[src/rtl/prog_lut.sv]
// prog_lut: run-time programmable lookup table.
// The table has one synchronous write port, NUM_RD independent registered
// read channels, and a sweep-clear engine that writes INIT_VAL to every
// entry, one entry per cycle.
module prog_lut #(
  parameter int unsigned          ADDR_W   = 3,
  parameter int unsigned          DATA_W   = 4,
  parameter int unsigned          NUM_RD   = 2,
  parameter logic [DATA_W-1:0]    INIT_VAL = '0
) (
  input  logic                       clk,
  input  logic                       rst_n,
  input  logic                       wr_en,
  input  logic [ADDR_W-1:0]          wr_addr,
  input  logic [DATA_W-1:0]          wr_data,
  output logic                       wr_err,
  input  logic                       clr_req,
  output logic                       busy,
  input  logic [NUM_RD-1:0]          rd_en,
  input  logic [NUM_RD*ADDR_W-1:0]   rd_addr,
  output logic [NUM_RD*DATA_W-1:0]   rd_data,
  output logic [NUM_RD-1:0]          rd_valid
);

  localparam int unsigned DEPTH = 1 << ADDR_W;

  // The sweep ends on the all-ones address (DEPTH-1), never on DEPTH.
  localparam logic [ADDR_W-1:0] CNT_LAST = {ADDR_W{1'b1}};
  localparam logic [ADDR_W-1:0] CNT_ONE  = {{(ADDR_W-1){1'b0}}, 1'b1};

  localparam logic [0:0] S_IDLE  = 1'b0;
  localparam logic [0:0] S_CLEAR = 1'b1;

  logic [DATA_W-1:0]        mem_q [DEPTH];
  logic [0:0]               state_q, state_d;
  logic [ADDR_W-1:0]        cnt_q, cnt_d;
  logic                     busy_q, busy_d;
  logic                     wr_err_q, wr_err_d;
  logic                     wr_ok_s;
  logic [NUM_RD*DATA_W-1:0] rd_data_q;
  logic [NUM_RD-1:0]        rd_valid_q;

  // Sweep FSM next state: IDLE starts a sweep on clr_req, CLEAR walks the counter to the last entry.
  always_comb begin
    state_d = state_q;
    cnt_d   = cnt_q;
    case (state_q)
      S_IDLE: begin
        if (clr_req) begin
          state_d = S_CLEAR;
          cnt_d   = {ADDR_W{1'b0}};
        end else begin
          state_d = S_IDLE;
          cnt_d   = cnt_q;
        end
      end
      S_CLEAR: begin
        // The counter wraps to zero naturally after the last entry.
        cnt_d = cnt_q + CNT_ONE;
        if (cnt_q == CNT_LAST) begin
          state_d = S_IDLE;
        end else begin
          state_d = S_CLEAR;
        end
      end
      default: begin
        state_d = S_IDLE;
        cnt_d   = {ADDR_W{1'b0}};
      end
    endcase
  end

  // Write arbitration: a write is accepted only in IDLE without a competing clear; otherwise it is flagged.
  always_comb begin
    if ((state_q == S_IDLE) && !clr_req) begin
      wr_ok_s  = wr_en;
      wr_err_d = 1'b0;
    end else begin
      wr_ok_s  = 1'b0;
      wr_err_d = wr_en;
    end
    busy_d = (state_d == S_CLEAR);
  end

  // Control registers: FSM state, sweep counter, busy and write-error flags.
  always_ff @(posedge clk or negedge rst_n) begin
    if (!rst_n) begin
      state_q  <= S_IDLE;
      cnt_q    <= {ADDR_W{1'b0}};
      busy_q   <= 1'b0;
      wr_err_q <= 1'b0;
    end else begin
      state_q  <= state_d;
      cnt_q    <= cnt_d;
      busy_q   <= busy_d;
      wr_err_q <= wr_err_d;
    end
  end

  // Table storage: reset loads every entry; the sweep writes one entry per cycle, else an accepted write lands.
  always_ff @(posedge clk or negedge rst_n) begin
    if (!rst_n) begin
      for (int k = 0; k < DEPTH; k++) begin
        mem_q[k] <= INIT_VAL;
      end
    end else if (state_q == S_CLEAR) begin
      mem_q[cnt_q] <= INIT_VAL;
    end else if (wr_ok_s) begin
      mem_q[wr_addr] <= wr_data;
    end
  end

  // Read channels: registered, and they see pre-edge contents so a same-edge write returns the old value.
  always_ff @(posedge clk or negedge rst_n) begin
    if (!rst_n) begin
      rd_data_q  <= '0;
      rd_valid_q <= '0;
    end else begin
      for (int i = 0; i < NUM_RD; i++) begin
        if (rd_en[i]) begin
          rd_data_q[i*DATA_W +: DATA_W] <= mem_q[rd_addr[i*ADDR_W +: ADDR_W]];
          rd_valid_q[i]                 <= 1'b1;
        end else begin
          rd_valid_q[i]                 <= 1'b0;
        end
      end
    end
  end

  assign wr_err   = wr_err_q;
  assign busy     = busy_q;
  assign rd_data  = rd_data_q;
  assign rd_valid = rd_valid_q;

endmodule

[config.mk]
export PLATFORM = ihp-sg13g2
export DESIGN_NAME = prog_lut
export DESIGN_NICKNAME = d
export VERILOG_FILES = /design/src/rtl/prog_lut.sv
export SDC_FILE = /design/constraint.sdc
export NUM_CORES = 1
export LEC_CHECK = 0
export BUFFER_PORTS_ARGS = -buffer_cell sg13g2_buf_4
export CAP_MARGIN = 20
export CELL_PAD_IN_SITES_DETAIL_PLACEMENT = 2
export CELL_PAD_IN_SITES_GLOBAL_PLACEMENT = 2
export CORE_MARGIN = 20
export CORE_UTILIZATION = 25
export CTS_BUF_LIST = sg13g2_buf_4 sg13g2_buf_8
export CTS_CLUSTER_DIAMETER = 120
export DETAILED_ROUTE_END_ITERATION = 16
export GPL_TIMING_DRIVEN = 0
export PLACE_DENSITY = 0.53
export SYNTH_ARGS = -nofsm -noshare
export SYNTH_HDL_FRONTEND = slang
export SYNTH_SLANG_ARGS = --single-unit
[constraint.sdc]
create_clock -name clk -period 1.09 [get_ports clk]
set_input_delay 0.218 -clock clk [delete_from_list [all_inputs] [get_ports clk]]
set_output_delay 0.218 -clock clk [all_outputs]
set_load 0.02 [all_outputs]
# Yosys cells after proc, flatten, opt, wreduce, memory -nomap -nowiden
# Index checks and enable logic that the tools add are counted.
# totals
ff_bits	47
inputBits	19
output_inout_bits	12
# classes
addsub	1
order_cmp	6
eq_ne	2
n_mux	22
bitwise_logic	7
n_reduce_logical	5
# op_table
op	n
32-bit 2-to-1 mux	2
32-bit bitwise AND	1
32-bit bitwise mux	1
32-bit inverter	1
4-bit binary-select mux with 3-bit select	2
4-bit demux with 3-bit select	2
4-bit 2-to-1 mux	6
4-bit greater-or-equal comparator, second input constant	4
3-bit inverter with 4-bit output	4
4-bit by 1-bit less-than comparator with 1-bit output, second input constant	2
1-bit 2-to-1 mux	6
3-bit one-hot mux with 2 select lines	1
3-bit by 1-bit adder with 3-bit output, second input constant	1
3-bit == test, second input constant	1
1-bit logical AND	3
3-bit 2-to-1 mux	1
2-bit inequality test, second input constant	1
1-bit one-hot mux with 2 select lines	1
2-bit nonzero test	1
1-bit logical NOT	1
1-bit inverter	1

# Logic depth before layout (Yosys ltp)
# Gate-level depths: netlist (run 1).
# logic_depth
word_depth	8
mapped_depth	5
mapped_depth_nobuf	4

# Worst setup path before layout (run 1)
# OpenSTA, ideal clock, no wires.
# synth_timing
path_type	reg-to-reg
from	register, netlist name busy
to	register mem_q[16] in the netlist's numbering
setup_ns	0.127
arrival_ns	0.801
t_required_ns	0.963
setup_slack_ns	0.162
path_stages_with_launch	5
path_buffers	0
synth_period_minus_slack_ns	0.928
cell_sequence	dfrbpq_1 > or2_2 > nor4_2 > nand2_1 > o21ai_1
# synth_rtl
element	line	text
to (signal, indexed assignment)	109	mem_q[wr_addr] <= wr_data;
to (decl)	34	logic [DATA_W-1:0] mem_q [DEPTH];

==> results of run 1 <==
==> power breakdown <==
group,total (mW),internal [mW],switching (mW)
registers,2.91,2.77,0.145
logic,1.24,0.624,0.616
clock network,0.718,0.307,0.410
total,4.87,3.70,1.17
==> cells by family after synthesis <==
family                 after synthesis  synth area share
AND/OR/NAND/NOR                     80             0.160
AO/OA/AOI/OAI                       39            0.0764
multiplexers                        49             0.225
buffers and inverters               25            0.0405
XOR/XNOR                             1           0.00312
flip-flops                          47             0.495
==> cells in the mapped netlist (all sizes together) <==
library cell,n,area [µm²]
mux4,8,305
nor2,10,72.6
nor3,4,43.5
a22oi,1,10.8
nor4,3,65.3
nand2,26,196
nand4,1,10.9
mux2,41,744
nand2b,4,41.7
o21ai,29,263
inv,13,70.8
nand3b,4,50.8
or2,2,20.0
dfrbpq,47,2300
nand3,16,145
and2,3,27.2
nor2b,6,58.1
buf,12,118
and4,1,14.5
a21oi,9,81.6
xor2,1,14.5
==> per-stage QoR <==
| step | util | hold slack [ns] | setup TNS [ns] | setup WS, ns | cell area (µm²) |
|---|---|---|---|---|---|
| floorplan | - | 0.250 | 0 | 0.162 | 4660 |
| global placement | 0.280 | 0.274 | 0 | 0.0143 | 5030 |
| detailed placement | 0.285 | 0.282 | -3.20 | -0.184 | 5120 |
| CTS | 0.298 | 0.0671 | 0 | 0.0324 | 5350 |
| global route | 0.299 | 0.0558 | -0.0111 | -0.0111 | 5370 |
| finish | 0.299 | 0.0798 | 0 | 0.0958 | 5370 |
==> sequential cells by signal, indices dropped and copies added, names as in the netlist <==
register,flops
rd_data,8
rd_valid,2
wr_err,1
cnt_q,3
mem_q,32
busy,1
==> critical path, cell delays in order, from the launching register on <==
cell      delay [ns]
dfrbpq_2        0.22
or2_2           0.17
nor4_2          0.31
nand2_1         0.11
o21ai_1         0.05
==> metal layers <==
| metal | global-route usage | wire, µm |
|---|---|---|
| Metal5 | 0 | 0 |
| Metal2 | 0.110 | 5260 |
| Metal4 | 0 | 14 |
| Metal3 | 0.0860 | 5330 |
==> cells in the final DEF, fill, tap and decap left out, types with 4 or more instances in the layout <==
master,instances
buf_4,43
nand3_1,16
buf_2,5
nor2b_1,5
o21ai_1,29
buf_1,17
nand3b_1,4
mux4_1,8
a21oi_1,9
nand2_1,23
dfrbpq_1,46
nor2_1,10
inv_1,14
mux2_1,41
==> layout make-up <==
| cell class | instances | area share |
|---|---|---|
| clock inverter | 1 | 0.00101 |
| buffer | 12 | 0.0220 |
| sequential | 47 | 0.429 |
| clock buffer | 9 | 0.0243 |
| inverter | 13 | 0.0132 |
| timing repair buffer | 45 | 0.106 |
| multi-input combinational | 169 | 0.405 |
==> path summary, 6_finish.rpt <==
check,from,endpoint,cells after the start
worst min-delay path,rd_en[0],rd_valid[0],1
worst min register to register,mem_q[2],mem_q[2],2
max in group asynchronous,rst_n,mem_q[11],3
worst max-delay path,busy,mem_q[18],4
min in group asynchronous,rst_n,mem_q[13],2
worst max register to register,busy,mem_q[18],4
==> timing repair <==
action,4_1_cts,5_1_grt
setup buffers,6,1
pin swaps,3,3
gates cloned,0,0
setup endpoints to repair,17,13
resized for setup,4,2
==> reports/qor.txt, run 1 <==
cell count after placement -> 279
DIE AREA -> 31,100 µm²
first-pass GRT wire length -> 16,100 µm
Synth cell types -> 28
wire per inst -> 35.8 µm
total CTS buffers -> 9
Setup Skew -> 0.00840 ns
Starting Density -> 0.259
core area -> 18,000 µm²
Slew Viols, Final -> 0
syn avg cell area -> 19.3 µm²
CTS tree -> done
fin crit period -> 0.994 ns
FF+latch count, synth -> 47
CTS H-tree lvls -> 3
GRT Util Overall -> 0.0483
layout cell share with drive strength beyond 1 -> 0.206
Final Power -> 4.87 mW
Startpoint Class -> flip-flop
Hold Buf Count CTS -> 0
crit-path max FO -> 8
die width -> 176 µm
PD cells -> 906 nW/µm²
largest net degree at the start of global routing -> 9
DR DRC count -> 0
vias in the first global route -> 2,218
row count -> 35
Initial DRT Pass Iterations -> 4
GRT overflow -> 0
CTS sink count -> 47
cell count after synthesis -> 241
flip-flop and latch area -> 2300 µm²
Leak -> 804 nW
Max-cap violations -> 0
nets -> 316
DIE HEIGHT -> 176 µm
ANT cells -> 0
Detailed Route WL -> 10,600 µm
mapped cell area -> 4660 µm²
Area growth syn-to-layout -> 15.4%
CP Data Required Time -> 1.20 ns
via count -> 1,962
routability cong. -> 0.474
syn_nets -> 260
RSZ-0062 raised after global routing -> true
actual slew at the worst max-slew pin -> 0.357 ns
Max clock buf depth -> 2
DR vias/cell -> 6.63
initial antenna violation count -> 0
VDD IR max -> 5430 µV
Well Taps -> 0
status -> completed
Reg2Reg Setup Slack -> 0.1 ns
Clock Latency Late Sink -> 0.24 ns
Top Ports -> 31
max-fanout violation count -> 0
post-DP HPWL -> 8550 µm
period utilization -> 0.912
Clock Pin Slew Worst Setup and Hold Paths -> 0.05 ns
area occupied by multi-input gates -> 2180 µm²
Routed Antenna Nets -> 0
PortBufs -> 26
f_max -> 1010 MHz
Hold Crit Class -> in2reg
crit path kind -> reg2reg
Layout fillers -> 1,247
YS warnings -> 1
CTS Root Buffer Type -> buf_4
# setup viols final -> 0
Worst Setup End Kind -> flip-flop
Rel. slew slack -> 0.858
Layout Cells excl Fill -> 296
initial DRC count -> 59
CP Data Arrival Time -> 1.10 ns
Final Hold Fails -> 0
register area share after synthesis -> 0.495
Power figures use the tool's default switching activity.
==> run 2: changes to the inputs <==
clock period = 0.93 ns   (was 1.09 ns; I/O delays follow)
==> reports/qor.txt, run 2 (synthesis results as in run 1) <==
critical path's slowest cell -> dfrbpq_2 (was nor4_2)
Routed Antenna Nets -> 0 (unchanged)
largest net degree at the start of global routing -> 9 (unchanged)
CP max stage delay -> 0.21 ns (was 0.31 ns)
Switching Share -> 0.244 (was 0.240)
vias in the first global route -> 2,259 (was 2,218)
fin crit period -> 0.930 ns (was 0.994 ns)
wire per inst -> 35.1 µm (was 35.8 µm)
portion of total power attributed to sequential cells -> 0.587 (was 0.598)
Rel. slew slack -> 0.902 (was 0.858)
first-pass GRT wire length -> 16,200 µm (was 16,100 µm)
VDD IR max -> 6400 µV (was 5430 µV)
Starting Density -> 0.259 (unchanged)
crit-path max FO -> 8 (unchanged)
PD cells -> 1040 nW/µm² (was 906 nW/µm²)
CTS sink count -> 47 (unchanged)
power share of the combinational group -> 0.269 (was 0.255)
Initial DRT Pass Iterations -> 4 (unchanged)
# setup viols final -> 1 (was 0)
RR Endpoint -> mem_q[20] (was mem_q[18])
core area -> 18,000 µm² (unchanged)
total CTS buffers -> 9 (unchanged)
number of flip-flops in the largest register -> 32 (unchanged)
CP Data Arrival Time -> 1.04 ns (was 1.10 ns)
Final Hold Fails -> 0 (unchanged)
crit path to -> mem_q[20] (was mem_q[18])
Critical path origin -> busy (unchanged)
Max-cap violations -> 0 (unchanged)
Reg2Reg Setup Slack -> -0.0003 ns (was 0.1 ns)
initial DRC count -> 73 (was 59)
PortBufs -> 26 (unchanged)
ANT cells -> 0 (unchanged)
crit path kind -> reg2reg (unchanged)
GRT Util Overall -> 0.0485 (was 0.0483)
Setup Skew -> 0.00873 ns (was 0.00840 ns)
row count -> 35 (unchanged)
most frequent cells in the layout -> dfrbpq_1, buf_4, mux2_1 (unchanged)
Psw -> 1.42 mW (was 1.17 mW)
CTS tree -> done (unchanged)
CTS H-tree lvls -> 3 (unchanged)
DR vias/cell -> 6.53 (was 6.63)
Final Worst Setup Slack -> -0.000321 ns (was 0.0958 ns)
Hold Buf Count CTS -> 0 (unchanged)
Area growth syn-to-layout -> 19.6% (was 15.4%)
worst hold margin -> 0.0483 ns (was 0.0798 ns)
most common cell after layout, fill and taps aside -> dfrbpq_1 (unchanged)
Top Ports -> 31 (unchanged)
Worst Setup End Kind -> flip-flop (unchanged)
Largest Register -> mem_q (unchanged)
Internal -> 4.40 mW (was 3.70 mW)
R2R depth -> 6 (was 4)
Max clock buf depth -> 2 (unchanged)
GRT overflow -> 0 (unchanged)
Leak -> 794 nW (was 804 nW)
CP Data Required Time -> 1.04 ns (was 1.20 ns)
via count -> 1,991 (was 1,962)
DIE AREA -> 31,100 µm² (unchanged)
routability cong. -> 0.474 (unchanged)
DIE HEIGHT -> 176 µm (unchanged)
Startpoint Class -> flip-flop (unchanged)
Reg2Reg Launch Point -> busy (unchanged)
Hold Crit Class -> in2reg (unchanged)
Slew Viols, Final -> 0 (unchanged)
layout cell share with drive strength beyond 1 -> 0.272 (was 0.206)
initial antenna violation count -> 0 (unchanged)
status -> finished with violations (was completed)
dpl ws -> -0.344 ns (was -0.184 ns)
actual slew at the worst max-slew pin -> 0.247 ns (was 0.357 ns)
critical-path cell list -> buf_2 > or2_2 > nor4_2 > buf_8 > nand2_1 > o21ai_1 (was or2_2 > nor4_2 > nand2_1 > o21ai_1)
RSZ-0062 raised after global routing -> true (unchanged)
setup_tns -> -0.000321 ns (was 0 ns)
die width -> 176 µm (unchanged)
CTS Root Buffer Type -> buf_4 (unchanged)
Clock Pin Slew Worst Setup and Hold Paths -> 0.05 ns (about the same)
period utilization -> 1.00 (was 0.912)
failing checks -> setup timing
clock network power share -> 0.145 (was 0.147)
Well Taps -> 0 (unchanged)
Clock Latency Late Sink -> 0.24 ns (about the same)
post-DP HPWL -> 8550 µm (unchanged)
DR DRC count -> 0 (unchanged)
nets -> 325 (was 316)
f_max -> 1070 MHz (was 1010 MHz)
max-fanout violation count -> 0 (unchanged)
Detailed Route WL -> 10,700 µm (was 10,600 µm)
[run 2: cell types whose count changed in the layout (fill, tap and decap cells not counted)]
cell	before	now
nand2_1	23	12
nand2_2	3	14
buf_8	1	4
buf_1	17	19
buf_2	5	7
buf_4	43	45
nor3_1	2	0
nor3_2	2	4
nand2b_1	3	2
nand2b_2	1	2
nor2_1	10	9
nor2_2	0	1
[run 2: worst min-delay path by stage]
stage | start | endpoint | slack, ns | depth (start not counted)
floorplan | rd_en[0] | rd_valid[0] | 0.22 | 0
global placement | mem_q[0] | mem_q[0] | 0.27 | 2
detailed placement | mem_q[3] | mem_q[3] | 0.28 | 2
CTS | rd_en[0] | rd_valid[0] | 0.04 | 1
global route | rd_en[0] | rd_valid[0] | 0.02 | 1
finish | rd_en[0] | rd_valid[0] | 0.05 | 1
[run 2: power groups by stage]
stage	logic (mW)	clock network (mW)	registers, mW
2_1_floorplan	0.841	0	3.44
3_3_place_gp	1.31	0	3.45
3_5_place_dp	1.34	0	3.46
4_1_cts	1.59	0.881	3.42
5_1_grt	1.73	0.956	3.45
6_report	1.56	0.841	3.41
[run 2: what timing repair did]
| action | in CTS | in global routing |
|---|---|---|
| pin swaps | 9 | 11 |
| setup buffers | 14 | 3 |
| resized for setup | 16 | 16 |
| setup endpoints to repair | 33 | 37 |
| hold endpoints to repair | 0 | 0 |
[run 2: cell type report]
class | instances | area [µm²]
clock inverter | 1 | 5.44
buffer | 12 | 161
inverter | 13 | 70.8
timing repair buffer | 54 | 657
fill | 1243 | 12400
multi-input combinational | 169 | 2240
sequential | 47 | 2300
clock buffer | 9 | 131
[run 2: layer usage]
metal | track usage | routed length (µm) | vias to the layer above
Metal5 | 0 | 0 | -
Metal4 | 0 | 12 | 0
Metal3 | 0.0864 | 5350 | 4
Metal2 | 0.110 | 5340 | 960
Metal1 | - | - | 1027
[run 2: stage by stage]
| stage | instance area, µm² | instances | total power [mW] | util |
|---|---|---|---|---|
| after floorplan | 4660 | 241 | 4.28 | - |
| after global placement | 5030 | 267 | 4.76 | 0.280 |
| after detailed placement | 5120 | 279 | 4.80 | 0.285 |
| after CTS | 5520 | 303 | 5.90 | 0.307 |
| after global routing | 5570 | 305 | 6.14 | 0.310 |
| final | 5570 | 305 | 5.82 | 0.310 |
[run 2: critical path, delay by kind of cell, from the launching register on]
family | cells | cell delay (ns)
AOI/OAI and AO/OA | 1 | 0.04
DFF | 1 | 0.21
buffers and inverters | 2 | 0.21
and+or+nand+nor | 3 | 0.34
==> run 3: changes to the inputs <==
RECOVER_POWER = 25   (was unset)
==> reports/qor.txt, run 3 (synthesis results as in run 1) <==
status -> finished with violations (unchanged)
failing checks -> setup timing (unchanged)
CTS Root Buffer Type -> buf_4 (unchanged)
Setup Skew -> 0.00873 ns (unchanged)
Final Worst Setup Slack -> -0.000321 ns (unchanged)
max-fanout violation count -> 0 (unchanged)
wire per inst -> 35.1 µm (about the same)
Max clock buf depth -> 2 (unchanged)
PD cells -> 1050 nW/µm² (was 1040 nW/µm²)
period utilization -> 1.00 (unchanged)
R2R depth -> 6 (unchanged)
total CTS buffers -> 9 (unchanged)
largest net degree at the start of global routing -> 9 (unchanged)
die width -> 176 µm (unchanged)
Startpoint Class -> flip-flop (unchanged)
DR vias/cell -> 6.53 (unchanged)
Metal3 Use GR -> 0.0864 (unchanged)
Starting Density -> 0.259 (unchanged)
nets -> 325 (unchanged)
crit-path max FO -> 8 (unchanged)
WHS Path Cells -> 1 (unchanged)
routability cong. -> 0.474 (unchanged)
Routed Antenna Nets -> 0 (unchanged)
Final Hold Fails -> 0 (unchanged)
PortBufs -> 26 (unchanged)
Switching Share -> 0.244 (about the same)
crit path kind -> reg2reg (unchanged)
actual slew at the worst max-slew pin -> 0.247 ns (about the same)
Reg2Reg Launch Point -> busy (unchanged)
setup_tns -> -0.000321 ns (unchanged)
most common cell after layout, fill and taps aside -> dfrbpq_1 (unchanged)
Initial DRT Pass Iterations -> 4 (unchanged)
area occupied by multi-input gates -> 2240 µm² (unchanged)
via count -> 1,991 (unchanged)
Internal -> 4.39 mW (was 4.40 mW)
Well Taps -> 0 (unchanged)
Detailed Route WL -> 10,700 µm (about the same)
CP Data Arrival Time -> 1.04 ns (about the same)
Reg2Reg Setup Slack -> -0.0003 ns (about the same)
Worst Setup End Kind -> flip-flop (unchanged)
hold path start -> rd_en[0] (unchanged)
Clock Latency Late Sink -> 0.24 ns (about the same)
Clock Pin Slew Worst Setup and Hold Paths -> 0.05 ns (about the same)
first-pass GRT wire length -> 16,200 µm (unchanged)
Final Power -> 5.81 mW (was 5.82 mW)
DR DRC count -> 0 (unchanged)
layout cell share with drive strength beyond 1 -> 0.262 (was 0.272)
Hold Buf Count CTS -> 0 (unchanged)
busiest layer in global routing -> Metal2 (unchanged)
power share of the combinational group -> 0.268 (was 0.269)
portion of total power attributed to sequential cells -> 0.587 (about the same)
ANT cells -> 0 (unchanged)
row count -> 35 (unchanged)
post-DP HPWL -> 8550 µm (unchanged)
Psw -> 1.42 mW (about the same)
flip-flop and latch area -> 2300 µm² (unchanged)
Metal3 routed WL -> 5350 µm (about the same)
VDD IR max -> 6400 µV (about the same)
CTS tree -> done (unchanged)
initial DRC count -> 73 (unchanged)
number of flip-flops in the largest register -> 32 (unchanged)
Layout fillers -> 1,246 (was 1,243)
Area growth syn-to-layout -> 19.1% (was 19.6%)
initial antenna violation count -> 0 (unchanged)
RR Endpoint -> mem_q[20] (unchanged)
WL Metal2 -> 5340 µm (about the same)
DIE AREA -> 31,100 µm² (unchanged)
Metal4 wire length -> 12 µm (unchanged)
core area -> 18,000 µm² (unchanged)
GR Layer Usage Metal4 -> 0 (unchanged)
# setup viols final -> 1 (unchanged)
Top Ports -> 31 (unchanged)
hold path endpoint -> rd_valid[0] (unchanged)
CTS sink count -> 47 (unchanged)
GRT overflow -> 0 (unchanged)
vias in the first global route -> 2,259 (unchanged)
Slew Viols, Final -> 0 (unchanged)
RSZ-0062 raised after global routing -> true (unchanged)
DIE HEIGHT -> 176 µm (unchanged)
Leak -> 795 nW (was 794 nW)
Max-cap violations -> 0 (unchanged)
f_max -> 1070 MHz (unchanged)
CP Data Required Time -> 1.04 ns (about the same)
Metal2 GRT Util -> 0.110 (unchanged)
fin crit period -> 0.930 ns (unchanged)
Largest Register -> mem_q (unchanged)
most frequent cells in the layout -> dfrbpq_1, buf_4, mux2_1 (unchanged)
Rel. slew slack -> 0.902 (unchanged)
clock network power share -> 0.145 (about the same)
CTS H-tree lvls -> 3 (unchanged)
GRT Util Overall -> 0.0485 (unchanged)
Hold Crit Class -> in2reg (unchanged)
-- run 3: critical path, stage by stage (launching register included) --
cell and delay (ns):
dfrbpq_2 0.21, buf_2 0.08, or2_2 0.15, nor4_2 0.14
buf_8 0.13, nand2_1 0.05, o21ai_1 0.04
-- run 3: final cells by class --
cell class | count | share of cell area
repair buffers | 54 | 0.114
plain buffers | 12 | 0.0291
flip-flops and latches | 47 | 0.415
clock inverters | 1 | 0.000981
clock buffers | 9 | 0.0236
inverters | 13 | 0.0128
multi-input cells | 169 | 0.404
-- run 3: routing by layer --
layer   share of wire  vias up
Metal1              -     1027
Metal3           0.50        4
Metal5              0        -
Metal4         0.0011        0
Metal2           0.50      960
-- run 3: repair_timing --
action,in CTS,in global routing
pin swaps,9,11
endpoints found under the hold margin,0,0
setup buffers,14,3
resized for setup,16,16
setup endpoints to repair,33,37
-- run 3: worst max-delay path by stage --
stage                     startpoint        end  slack [ns]  cells after the start
after floorplan                 busy  mem_q[16]       0.002                      4
after global routing            busy  mem_q[21]       -0.05                      6
final                           busy  mem_q[20]     -0.0003                      6
after global placement          busy  mem_q[21]       -0.14                      5
after CTS                       busy  mem_q[23]       -0.02                      7
after detailed placement        busy  mem_q[23]       -0.34                      6
-- run 3: power by group through the flow --
stage	registers [mW]	clock network, mW	logic (mW)
2_1_floorplan	3.44	0	0.841
3_3_place_gp	3.45	0	1.31
3_5_place_dp	3.46	0	1.34
4_1_cts	3.42	0.881	1.59
5_1_grt	3.45	0.956	1.73
6_report	3.41	0.841	1.56
-- run 3: per-stage QoR --
step           hold slack, ns  setup slack [ns]  cell area [µm²]  cells  utilization
3_3_place_gp            0.274            -0.142             5030    267        0.280
6_report                0.104         -0.000321             5550    305        0.309
2_1_floorplan           0.218           0.00239             4660    241            -
4_1_cts                0.0351           -0.0167             5520    303        0.307
3_5_place_dp            0.282            -0.344             5120    279        0.285
5_1_grt                0.0950           -0.0493             5550    305        0.309
